### config.mk
export PLATFORM = asap7
export DESIGN_NAME = cmp_stream_tracker
export DESIGN_NICKNAME = d
export VERILOG_FILES = /design/src/rtl/cmp_stream_tracker.sv
export SDC_FILE = /design/constraint.sdc
export NUM_CORES = 1
export LEC_CHECK = 0
export BUFFER_PORTS_ARGS = -buffer_cell BUFx2_ASAP7_75t_R
export CAP_MARGIN = 5
export CORE_MARGIN = 0.5
export CORE_UTILIZATION = 43
export CORNER = TC
export CTS_CLUSTER_SIZE = 14
export DETAILED_ROUTE_END_ITERATION = 7
export SYNTH_ARGS = -nofsm -noshare
export SYNTH_HDL_FRONTEND = slang
export SYNTH_SLANG_ARGS = --single-unit
### constraint.sdc
# times in ps, capacitances in fF
create_clock -name Clk -period 600 [get_ports Clk]
set_clock_uncertainty 10 [all_clocks]
set_input_delay 90 -clock Clk [delete_from_list [all_inputs] [get_ports Clk]]
set_output_delay 90 -clock Clk [all_outputs]
set_load 1 [all_outputs]
### src/rtl/cmp_stream_tracker.sv
// Registered per-beat magnitude compare (signed/unsigned at runtime) plus
// per-frame min/max/count/above-threshold statistics over a framed stream.
module cmp_stream_tracker #(
  parameter int DATAWIDTH = 32,
  parameter int CNTWIDTH  = 8
) (
  input  logic                 Clk,
  input  logic                 Rst,
  input  logic                 in_valid,
  input  logic                 in_first,
  input  logic                 in_last,
  input  logic                 sgn,
  input  logic [DATAWIDTH-1:0] a,
  input  logic [DATAWIDTH-1:0] b,
  output logic                 out_valid,
  output logic                 gt,
  output logic                 lt,
  output logic                 eq,
  output logic                 busy,
  output logic                 done,
  output logic [DATAWIDTH-1:0] min_val,
  output logic [DATAWIDTH-1:0] max_val,
  output logic [CNTWIDTH-1:0]  min_idx,
  output logic [CNTWIDTH-1:0]  max_idx,
  output logic [CNTWIDTH-1:0]  count,
  output logic [CNTWIDTH-1:0]  above_cnt,
  output logic                 ovf
);

  localparam logic [CNTWIDTH-1:0] CNT_MAX = '1;
  localparam logic [CNTWIDTH-1:0] CNT_ONE = CNTWIDTH'(1);

  typedef enum logic {IDLE = 1'b0, ACTIVE = 1'b1} state_t;

  state_t               state_q;

  logic                 wsgn_q;
  logic [DATAWIDTH-1:0] wmin_q, wmax_q;
  logic [CNTWIDTH-1:0]  wmin_idx_q, wmax_idx_q, wcnt_q, wabove_q;
  logic                 wovf_q;

  logic [DATAWIDTH-1:0] wmin_d, wmax_d;
  logic [CNTWIDTH-1:0]  wmin_idx_d, wmax_idx_d, wcnt_d, wabove_d;
  logic                 wovf_d;

  logic                 single_beat, start_frame, extend_frame, close_frame;

  function automatic logic is_gt(input logic [DATAWIDTH-1:0] x,
                                 input logic [DATAWIDTH-1:0] y,
                                 input logic                 s);
    if (s) return $signed(x) > $signed(y);
    return x > y;
  endfunction

  function automatic logic [CNTWIDTH-1:0] sat_inc(input logic [CNTWIDTH-1:0] c);
    return (c == CNT_MAX) ? c : c + CNT_ONE;
  endfunction

  assign single_beat  = in_valid & in_first & in_last;
  assign start_frame  = in_valid & in_first & ~in_last;
  assign extend_frame = in_valid & ~in_first & (state_q == ACTIVE);
  assign close_frame  = extend_frame & in_last;
  assign busy         = (state_q == ACTIVE);

  // Working statistics if the current beat extends the open frame; strict
  // compares keep the earliest index on ties.
  always_comb begin
    wmin_d     = wmin_q;
    wmax_d     = wmax_q;
    wmin_idx_d = wmin_idx_q;
    wmax_idx_d = wmax_idx_q;
    if (is_gt(wmin_q, a, wsgn_q)) begin
      wmin_d     = a;
      wmin_idx_d = wcnt_q;
    end
    if (is_gt(a, wmax_q, wsgn_q)) begin
      wmax_d     = a;
      wmax_idx_d = wcnt_q;
    end
    wcnt_d   = sat_inc(wcnt_q);
    wabove_d = is_gt(a, b, wsgn_q) ? sat_inc(wabove_q) : wabove_q;
    wovf_d   = wovf_q | (wcnt_q == CNT_MAX);
  end

  // Working registers are always loaded before use, so they carry no reset.
  always_ff @(posedge Clk) begin
    if (in_valid && in_first) begin
      wsgn_q     <= sgn;
      wmin_q     <= a;
      wmax_q     <= a;
      wmin_idx_q <= '0;
      wmax_idx_q <= '0;
      wcnt_q     <= CNT_ONE;
      wabove_q   <= is_gt(a, b, sgn) ? CNT_ONE : '0;
      wovf_q     <= 1'b0;
    end else if (extend_frame) begin
      wmin_q     <= wmin_d;
      wmax_q     <= wmax_d;
      wmin_idx_q <= wmin_idx_d;
      wmax_idx_q <= wmax_idx_d;
      wcnt_q     <= wcnt_d;
      wabove_q   <= wabove_d;
      wovf_q     <= wovf_d;
    end
  end

  always_ff @(posedge Clk) begin
    if (Rst) begin
      state_q   <= IDLE;
      out_valid <= 1'b0;
      gt        <= 1'b0;
      lt        <= 1'b0;
      eq        <= 1'b0;
      done      <= 1'b0;
      min_val   <= '0;
      max_val   <= '0;
      min_idx   <= '0;
      max_idx   <= '0;
      count     <= '0;
      above_cnt <= '0;
      ovf       <= 1'b0;
    end else begin
      out_valid <= in_valid;
      done      <= 1'b0;
      if (in_valid) begin
        gt <= is_gt(a, b, sgn);
        lt <= is_gt(b, a, sgn);
        eq <= (a == b);
      end
      if (single_beat) begin
        state_q   <= IDLE;
        min_val   <= a;
        max_val   <= a;
        min_idx   <= '0;
        max_idx   <= '0;
        count     <= CNT_ONE;
        above_cnt <= is_gt(a, b, sgn) ? CNT_ONE : '0;
        ovf       <= 1'b0;
        done      <= 1'b1;
      end else if (start_frame) begin
        state_q <= ACTIVE;
      end else if (close_frame) begin
        state_q   <= IDLE;
        min_val   <= wmin_d;
        max_val   <= wmax_d;
        min_idx   <= wmin_idx_d;
        max_idx   <= wmax_idx_d;
        count     <= wcnt_d;
        above_cnt <= wabove_d;
        ovf       <= wovf_d;
        done      <= 1'b1;
      end
    end
  end

endmodule

# ---- Word level (Yosys, flattened, before mapping)
# Index checks and enable logic that the tools add are counted.
dict set report totals {
  ff_bits 201
  in_bits 70
  out_inout_bits 103
  elab_cells 107
}
dict set report op_classes {
  addsub 2
  n_lt_le_gt_ge 8
  eq_ne 4
  n_mux 54
  bitwise 10
  reduce_logical 7
}
# operator n
set ops {}
lappend ops {{32-bit 2-to-1 mux} 12}
lappend ops {{32-bit > comparator} 8}
lappend ops {{8-bit 2-to-1 mux} 10}
lappend ops {{32-bit == test} 1}
lappend ops {{1-bit 2-to-1 mux} 32}
lappend ops {{8-bit by 1-bit adder with 8-bit output (second input constant)} 2}
lappend ops {{8-bit == test (second input constant)} 2}
lappend ops {{1-bit bitwise AND} 6}
lappend ops {{2-bit nonzero test} 3}
lappend ops {{2-bit AND reduction} 2}
lappend ops {{1-bit NOT} 3}
lappend ops {{2-bit != test (second input constant)} 1}
lappend ops {{2-bit OR reduction} 1}
lappend ops {{1-bit logical AND} 1}
lappend ops {{1-bit OR} 1}

# ---- Longest topological paths before layout
# Gate-level depths: netlist (run 1).
dict set report depth {
  ltp_word 9
  mapped_depth 13
  depth_no_buf 10
}

# ---- Worst setup path after synthesis (run 1)
# Ideal clock, no wire load.
dict set report synth_path {
  kind {input -> register}
  from {input port a[14]}
  to {register min_val[11]}
  setup_time_ps 21.1
  arrival_time_ps 448.3
  required_time_ps 568.9
  setup_slack_ps 120.6
  path_stages 13
  path_buffers 3
  cell_sequence {BUFx3 > XNOR2x2 > OR3x1 > OR4x1 > OR4x1 > OA211x2 > OAI22x1 > AO21x1 > BUFx3 > BUFx3 > NAND2x1 > AO21x1 > AOI21x1}
}
dict set report synth_via {
  elab_chain_len 7
  elab_cells_between_ends 8
  classes_between {order compare: 2; mux: 6}
}
# element line
set synth_lines {}
lappend synth_lines {{start: declaration} 13} ;# input logic [DATAWIDTH-1:0] a,
lappend synth_lines {{32-bit > comparator} 51} ;# if (s) return $signed(x) > $signed(y);
lappend synth_lines {{1-bit 2-to-1 mux} 51}
lappend synth_lines {{1-bit 2-to-1 mux *} 52} ;# return x > y;
lappend synth_lines {{32-bit 2-to-1 mux *} 72} ;# if (is_gt(wmin_q, a, wsgn_q)) begin
lappend synth_lines {{32-bit 2-to-1 mux *} 142} ;# end else if (close_frame) begin
lappend synth_lines {{32-bit 2-to-1 mux *} 140} ;# end else if (start_frame) begin
lappend synth_lines {{32-bit 2-to-1 mux *} 130} ;# if (single_beat) begin
lappend synth_lines {{end signal: assignment} 144} ;# min_val <= wmin_d;
lappend synth_lines {{end: declaration} 21} ;# output logic [DATAWIDTH-1:0] min_val,
# Every way passes the cells marked *; elsewhere a longest branch is shown, timed or not. The select of a mux whose other input is x is not followed.
# A chain may end at the register's enable or synchronous reset.

# ---- Final worst setup path (run 1)
dict set report layout_path {
  from {register wmin_q[11]}
  to {register min_val[15]}
}
dict set report layout_via {
  elab_chain_len 7
  elab_cells_between_ends 8
  classes_between {order compare: 2; mux: 6}
}
# element line
set layout_lines {}
lappend layout_lines {{start: declaration} 38} ;# logic [DATAWIDTH-1:0] wmin_q, wmax_q;
lappend layout_lines {{start signal: assignment} 97} ;# wmin_q <= wmin_d;
lappend layout_lines {{32-bit > comparator} 51}
lappend layout_lines {{1-bit 2-to-1 mux} 51}
lappend layout_lines {{1-bit 2-to-1 mux *} 52}
lappend layout_lines {{32-bit 2-to-1 mux *} 72}
lappend layout_lines {{32-bit 2-to-1 mux *} 142}
lappend layout_lines {{32-bit 2-to-1 mux *} 140}
lappend layout_lines {{32-bit 2-to-1 mux *} 130}
# Marks and branches as above.

==> results_dict.tcl, run 1 <==
set metrics [dict create \
    status "completed" \
    hold_class "input port to flip-flop" \
    power_leakage_uw 0.169 \
    cts_tree "done" \
    insertion_delay_ps 103 \
    clk_pin_slew_ps 16 \
    synth-seq-area-share_pct 32.4 \
    h-tree-depth 1 \
    post-route-period-util_pct 81.8 \
    cp-start-kind "flip-flop" \
    synth_top_area_share_pct 32.4 \
    cts_buffers 27 \
    wl_per_cell_um 2.54 \
    worst-endpoint-arrival_ps 565 \
    hpwlAfterDp_um 3250 \
    dieArea_um2 462 \
    routed-wl-m4_um 402 \
    postSynthCellCount 1467 \
    ios 173 \
    required_ps 675 \
    grt_pass1_wl_um 6630 \
    cts_sinks 201 \
    m3WireLength_um 2020 \
    port_buffers 172 \
    ctsHoldBuffers 0 \
    cts_resized 0 \
    ys_types 40 \
    yosysWarnings 1 \
    root_buffer "BUFx4" \
    hold_viol_final 0 \
    r2r_cells 11 \
    syn_nets 1537 \
    gp_congestion 0.562 \
    placed_area_um2 191 \
    drt_iter0_drc 338 \
    grt_pass1_vias 12037 \
    maxCapViolations 0 \
    tns_ps 0 \
    track_usage_pct 11.2 \
    postCtsSetupRepairBufs 0 \
    timing.slew.headroom_pct 53.7 \
    num_antenna_cells 0 \
    cp-end-kind "flip-flop" \
    timing.final.max_slew_violations 0 \
    instances_no_fill 1741 \
    grt_setup_unrepaired "false" \
    final_common_cell "DFFHQNx1" \
    core-area_um2 413 \
    synth_top_area_cell "DFFHQNx1" \
    ff_latch_area_um2 58.6 \
    pre_cts_ws_ps 61.5 \
    timing.final.crit_period_ps 491 \
    vias_per_cell 7.82 \
    power_density_nw_per_um2 5990 \
    wl_um 4410 \
    ys_ff_latch 201 \
    drt-m2-wl_um 1890 \
    setup_viol_count_final 0 \
    grt_overflow 0 \
    area_delta_synth_final_pct 9.45 \
    crit_type "flip-flop to flip-flop" \
    synth-async-reset-ratio_pct 0 \
    vdd_drop_max_mv 1.82 \
    final_cell_mix "DFFHQNx1 (201), AO21x1 (183), BUFx2 (183)" \
    synth_ff_type "DFFHQNx1" \
    die_w_um 21.5 \
    max_freq_mhz 2040 \
    cp_max_fo 41 \
    fin_area_um2 198 \
    fillers 2218 \
    dr.pass1.iters 4 \
    clk_path_buf_depth 3 \
    place_inst 1692 \
    ys_top_cells_by_area "DFFHQNx1 (32%), AO21x1 (9.0%), NOR2x1 (4.7%)" \
    start_util_pct 43.7 \
    rows 75 \
    holdPathStages 3 \
    num_vias 13613 \
    tightest_slew_ps 148 \
    syn_area_per_cell_um2 0.123 \
    chipHeight_um 21.5 \
    drc 0 \
    multi_input_area_um2 105 \
    grt_max_degree 78 \
    setup_ws_ps 109 \
    drive_gt1_share_pct 35.3 \
    antenna_left 0 \
    synth_area_um2 181 \
    fin_nets 1641 \
]
-- power breakdown --
group	switching (uW)	internal, uW
clock	153	196
sequential	44.5	448
combinational	174	170
total	372	814
-- synth_stat cells, drive strengths merged, types with 14 or more instances --
master and instances:
NOR2 98, OAI22 42, AND4 14, AO221 16
OAI21 21, BUF 119, AND3 40, AO21 185
DFFHQN 201, OA21 64, AOI21 19, OR2 25
AO32 32, INV 181, MAJ 14, XNOR2 55
XOR2 18, OR3 40, AO22 17, OA211 73
AND2 38, NAND2 89
-- final cells by class --
cell class / count / share of cell area, %
clock buffer: 46 / 3.24
sequential: 201 / 29.6
clock inverter: 3 / 0.147
tap: 150 / 2.21
inverter: 181 / 4.00
timing repair buffer: 194 / 7.55
multi-input combinational: 966 / 53.2
-- critical path, stage by stage (launching register included) --
cell and delay (ps):
DFFHQNx1 79, XNOR2x2 47, OR3x1 29, OR4x1 48
OR4x1 40, OA211x2 41, OAI22x1 15, AO21x2 25
BUFx6f 38, NAND2x1 45, AO21x1 34, AOI21x1 12
-- registers in the layout, summed over array words and instances, names as in the netlist --
name	count
max_val	32
min_val	32
wmax_q	32
wmin_q	32
above_cnt	8
count	8
max_idx	8
min_idx	8
wabove_q	8
wcnt_q	8
wmax_idx_q	8
wmin_idx_q	8
busy	1
done	1
eq	1
gt	1
lt	1
out_valid	1
ovf	1
wovf_q	1
wsgn_q	1
-- worst paths after layout --
| kind | from | to | slack [ps] |
|---|---|---|---|
| worst max register to register | wmin_q[11] | min_val[15] | 109 |
| worst min-delay path | sgn | wsgn_q | 19 |
| worst max-delay path | wmin_q[11] | min_val[15] | 109 |
| worst min register to register | wmax_idx_q[0] | wmax_idx_q[0] | 42 |
-- through the flow --
step                util, %  hold slack, ps  total power (uW)
floorplan                 -            40.5               796
global placement       46.2            41.9               846
detailed placement     46.2            42.0               848
CTS                    47.9            15.6              1190
global route           47.9            13.2              1220
finish                 47.9            18.8              1190
-- kinds of logic (layout without fill, tap and decap cells) --
| kind of cell | count (synthesis) | count (layout) | share of synthesized area (%) |
|---|---|---|---|
| DFF | 201 | 201 | 32.4 |
| and+or+nand+nor | 367 | 367 | 18.4 |
| xor gates and xnor gates | 73 | 73 | 6.49 |
| AOI/OAI and AO/OA | 512 | 512 | 32.3 |
| buffers and inverters | 300 | 424 | 9.34 |
| adders and majority gates | 14 | 14 | 1.02 |
-- layer usage --
layer,GRT usage [%],vias up,share of wire (%)
M7,0,-,0
M6,0,0,0
M5,1.71,0,2.3
M4,2.77,134,9.1
M3,21.8,767,46
M2,28.6,7431,43
M1,-,5281,-
(Power assumes the default switching activity.)
==> inputs of run 2 (changes only) <==
Clock period 600 ps to 452 ps, I/O delays scaled along.
==> run 2 against run 1 <==
Compared with the run above:
- setup slack got worse by 100 ps
- wire length rose by 1.0%
- design area is 7.2% higher
- clock power is 32% higher
- worst hold slack lost 12 ps
- combinational power up 57%
- sequential power is 30% higher
- cell count increased by 8.4%
- sequential share of layout area decreased by 2.0 points
- utilization is 3.4 points higher
- sequential cell count stayed put
- total power rose by 38%
==> results_dict.tcl, run 2 (same netlist as run 1, synthesis figures left out) <==
set metrics [dict create \
    final_cell_mix "DFFHQNx1 (200), BUFx2 (193), AO21x1 (183)" \
    ios 173 \
    drive_gt1_share_pct 41.0 \
    hpwlAfterDp_um 3420 \
    antenna_left 0 \
    pre_cts_ws_ps -26.3 \
    grt_overflow 0 \
    cp-start-kind "flip-flop" \
    fillers 2295 \
    core-area_um2 413 \
    setup_ws_ps 7.78 \
    grt_pass1_vias 12650 \
    setup_viol_count_final 0 \
    cp-end-kind "flip-flop" \
    place_inst 1827 \
    chipHeight_um 21.5 \
    area_delta_synth_final_pct 17.3 \
    timing.final.max_slew_violations 0 \
    ff_latch_area_um2 58.6 \
    instances_no_fill 1888 \
    start_util_pct 43.7 \
    gp_congestion 0.588 \
    num_vias 14251 \
    dieArea_um2 462 \
    power_density_nw_per_um2 7740 \
    die_w_um 21.5 \
    worst-endpoint-arrival_ps 527 \
    port_buffers 172 \
    cts_tree "done" \
    vdd_drop_max_mv 2.67 \
    utilization_pct 51.3 \
    wl_per_cell_um 2.36 \
    hold_class "input port to flip-flop" \
    hold_start "a[18]" \
    fin_hold_ws_ps 7.22 \
    root_buffer "BUFx4" \
    cp-startpoint "wmin_q[27]" \
    wl_um 4460 \
    rows 75 \
    dr.pass1.iters 4 \
    clk_path_buf_depth 3 \
    multi_input_area_um2 105 \
    vias_per_cell 7.55 \
    grt_max_degree 48 \
    drc 0 \
    timing.slew.headroom_pct 52.0 \
    r2r_cells 11 \
    post-route-period-util_pct 98.3 \
    status "completed" \
    fin_nets 1790 \
    critical_path.reg2reg.endpoint "wmin_q[20]" \
    crit_type "flip-flop to flip-flop" \
    insertion_delay_ps 102 \
    cp_max_fo 36 \
    num_antenna_cells 0 \
    tightest_slew_ps 154 \
    power_leakage_uw 0.188 \
    reg2reg_slack_ps 8 \
    tns_ps 0 \
    clk_pin_slew_ps 15 \
    hold_viol_final 0 \
    maxCapViolations 0 \
    required_ps 535 \
    h-tree-depth 1 \
    drt_iter0_drc 340 \
    grt_setup_unrepaired "false" \
    r2r-start "wmin_q[27]" \
    grt_pass1_wl_um 6730 \
    cts_sinks 201 \
    track_usage_pct 11.4 \
    max_freq_mhz 2250 \
    timing.final.crit_period_ps 444 \
    cts_buffers 26 \
    crit_end "wmin_q[20]" \
    final_common_cell "DFFHQNx1" \
]
-- run 2: worst min path at each step --
stage          cells past startpoint             to  slack (ps)
2_1_floorplan                      1  wmax_idx_q[0]          41
3_3_place_gp                       1  wmax_idx_q[4]          42
3_5_place_dp                       1  wmax_idx_q[2]          42
4_1_cts                            3     wmax_q[19]         0.6
5_1_grt                            3      wmax_q[8]         0.8
6_report                           3     wmin_q[18]           7
-- run 2: layer usage --
layer	vias to the layer above	track usage (%)	wire, um
M1	5577	-	-
M2	7753	28.4	1840
M3	788	22.5	2100
M4	131	2.66	426
M5	2	1.77	93
M6	0	0	0
M7	-	0	0
-- run 2: metrics by stage --
stage | power (uW) | cell area (um^2)
2_1_floorplan | 1060 | 181
3_3_place_gp | 1190 | 204
3_5_place_dp | 1190 | 204
4_1_cts | 1640 | 212
5_1_grt | 1690 | 212
6_report | 1640 | 212
-- run 2: worst max-delay path, cell delays in order, from the launching register on --
cell and delay, ps:
DFFHQNx1 59, XNOR2x2 39, OR3x1 35, OR4x1 35, OR5x1 53, AO21x1 25
OA21x2 23, AO21x2 35, OAI21x1 25, BUFx10 37, NOR2x1 18, AO21x1 24
-- run 2: where the power goes --
part | total [uW] | switching [uW] | leakage [uW] | internal [uW]
Clock | 461 | 193 | 0.00865 | 267
Combinational | 539 | 258 | 0.134 | 281
Sequential | 642 | 47.5 | 0.0451 | 595
-- run 2: repair_timing --
| action | in CTS | in global routing |
|---|---|---|
| hold endpoints to repair | 9 | 1 |
| setup buffers | 0 | 4 |
| endpoints found under the setup margin | 0 | 30 |
| hold buffers | 10 | 1 |
| gates resized for setup | 0 | 6 |
-- run 2: layout make-up --
| type | instances | share of cell area, % |
|---|---|---|
| Sequential cell | 201 | 27.6 |
| Multi-Input combinational cell | 966 | 49.7 |
| Timing Repair Buffer | 344 | 13.7 |
| Tap cell | 150 | 2.06 |
| Clock buffer | 46 | 3.13 |
| Inverter | 181 | 3.73 |
==> inputs of run 3 (changes only) <==
Settings changed: MAX_ROUTING_LAYER set to M5, PLACE_DENSITY set to 0.66.
Clock period 452 ps to 360 ps, I/O delays scaled along.
==> run 3 against run 2 <==
Compared with the run above:
- the flow now finishes with violations (setup timing)
- critical path depth up 1
- via count is 8.0% higher
- total power increased by 40%
- register-to-register slack worse by 85 ps
- worst hold slack lost 1.0 ps
- clock power grew 28%
- first-iteration DRC count is 2.6% lower
==> results_dict.tcl, run 3 (same netlist as run 1, synthesis figures left out) <==
set metrics [dict create \
    status "finished with violations" \
    violations "setup timing" \
    num_antenna_cells 0 \
    wl_um 4980 \
    track_usage_pct 16.2 \
    ios 173 \
    seqPwrFrac_pct 34.2 \
    vdd_drop_max_mv 3.90 \
    root_buffer "BUFx4" \
    cts_tree "done" \
    dieArea_um2 462 \
    crit_type "flip-flop to flip-flop" \
    fin_area_um2 236 \
    drt-m2-wl_um 1910 \
    gp_congestion 0.672 \
    grt_setup_unrepaired "true" \
    clockPowerShare_pct 25.6 \
    insertion_delay_ps 103 \
    h-tree-depth 1 \
    power_leakage_uw 0.220 \
    worst-endpoint-arrival_ps 512 \
    setup_viol_count_final 162 \
    die_w_um 21.5 \
    max_freq_mhz 2290 \
    fin_hold_ws_ps 6.21 \
    drc 0 \
    cp-start-kind "flip-flop" \
    area_delta_synth_final_pct 30.5 \
    cp_max_fo 5 \
    utilization_pct 57.1 \
    clk_path_buf_depth 3 \
    dr.pass1.iters 4 \
    chipHeight_um 21.5 \
    start_util_pct 43.7 \
    wl_per_cell_um 2.44 \
    cp-end-kind "flip-flop" \
    rows 75 \
    final_cell_mix "BUFx3 (223), BUFx2 (220), DFFHQNx1 (200)" \
    grt_overflow 0 \
    grt_pass1_wl_um 7310 \
    fin_nets 1944 \
    p_int_uw 1590 \
    hold_class "input port to flip-flop" \
    port_buffers 172 \
    required_ps 435 \
    power_switching_uw 715 \
    num_vias 15386 \
    tightest_slew_ps 146 \
    m3WireLength_um 2400 \
    final_common_cell "BUFx3" \
    grt_pass1_vias 13920 \
    timing.slew.headroom_pct 54.5 \
    drive_gt1_share_pct 50.0 \
    post-route-period-util_pct 121 \
    grt_max_degree 35 \
    placed_area_um2 214 \
    cts_sinks 201 \
    timing.final.max_slew_violations 0 \
    switching_share_pct 31.0 \
    maxCapViolations 0 \
    setup_ws_ps -76.9 \
    combPwrFrac_pct 40.1 \
    routed-wl-m4_um 513 \
    antenna_left 0 \
    tns_ps -9983 \
    hpwlAfterDp_um 3490 \
    vias_per_cell 7.54 \
    core-area_um2 413 \
    drt_iter0_drc 331 \
    hold_viol_final 0 \
    cts_buffers 26 \
    power_density_nw_per_um2 9770 \
    timing.final.crit_period_ps 437 \
    clk_pin_slew_ps 16 \
]
[run 3: power groups by stage]
stage          Sequential [uW]  Combinational [uW]  Clock, uW
4_1_cts                    789                 842        591
3_5_place_dp               810                 752          0
5_1_grt                    791                 955        614
6_report                   789                 924        590
3_3_place_gp               810                 748          0
2_1_floorplan              830                 535          0
[run 3: through the flow]
stage | total power [uW] | cells | setup WS, ps
after global routing | 2360 | 2041 | -88.0
after global placement | 1560 | 1911 | -95.4
after detailed placement | 1560 | 1911 | -96.5
after CTS | 2220 | 2022 | -72.1
after floorplan | 1370 | 1467 | -79.2
final | 2300 | 2041 | -76.9
[run 3: critical path, stage by stage (launching register included)]
cell	delay (ps)
DFFHQNx1	57
XNOR2x2	38
OR3x1	35
OR4x1	37
OR5x1	48
AO21x1	26
OA21x2	23
AO21x2	34
BUFx6f	28
BUFx4f	25
AND3x1	18
AO21x1	23
AOI21x1	12
[run 3: final timing paths]
path / startpoint / to / slack, ps / cells past startpoint
setup / recovery: wmin_q[27] / min_val[17] / -77 / 12
hold / removal: a[30] / wmin_q[30] / 6 / 3
hold reg to reg: min_idx[6] / min_idx[6] / 43 / 1
setup reg to reg: wmin_q[27] / min_val[17] / -77 / 12
[run 3: routing by layer]
metal / share of wire (%) / GRT usage, %
M2: 38 / 30.5
M3: 48 / 25.3
M6: 0 / -
M4: 10 / 2.19
M7: 0 / -
M5: 3.1 / 2.52
[run 3: cell type report]
type | count | area, um^2
Clock buffer | 45 | 6.65
Tap cell | 150 | 4.37
Fill cell | 2144 | 178
Multi-Input combinational cell | 967 | 110
Inverter | 181 | 7.96
Timing Repair Buffer | 497 | 47.8
Sequential cell | 201 | 58.6
[run 3: timing repair]
action | 4_1_cts | 5_1_grt
pin swaps | 29 | 40
endpoints found under the hold margin | 50 | 4
cloned | 12 | 8
gates resized for setup | 69 | 76
setup endpoints to repair | 160 | 161
hold buffers | 36 | 3
setup buffers | 19 | 10
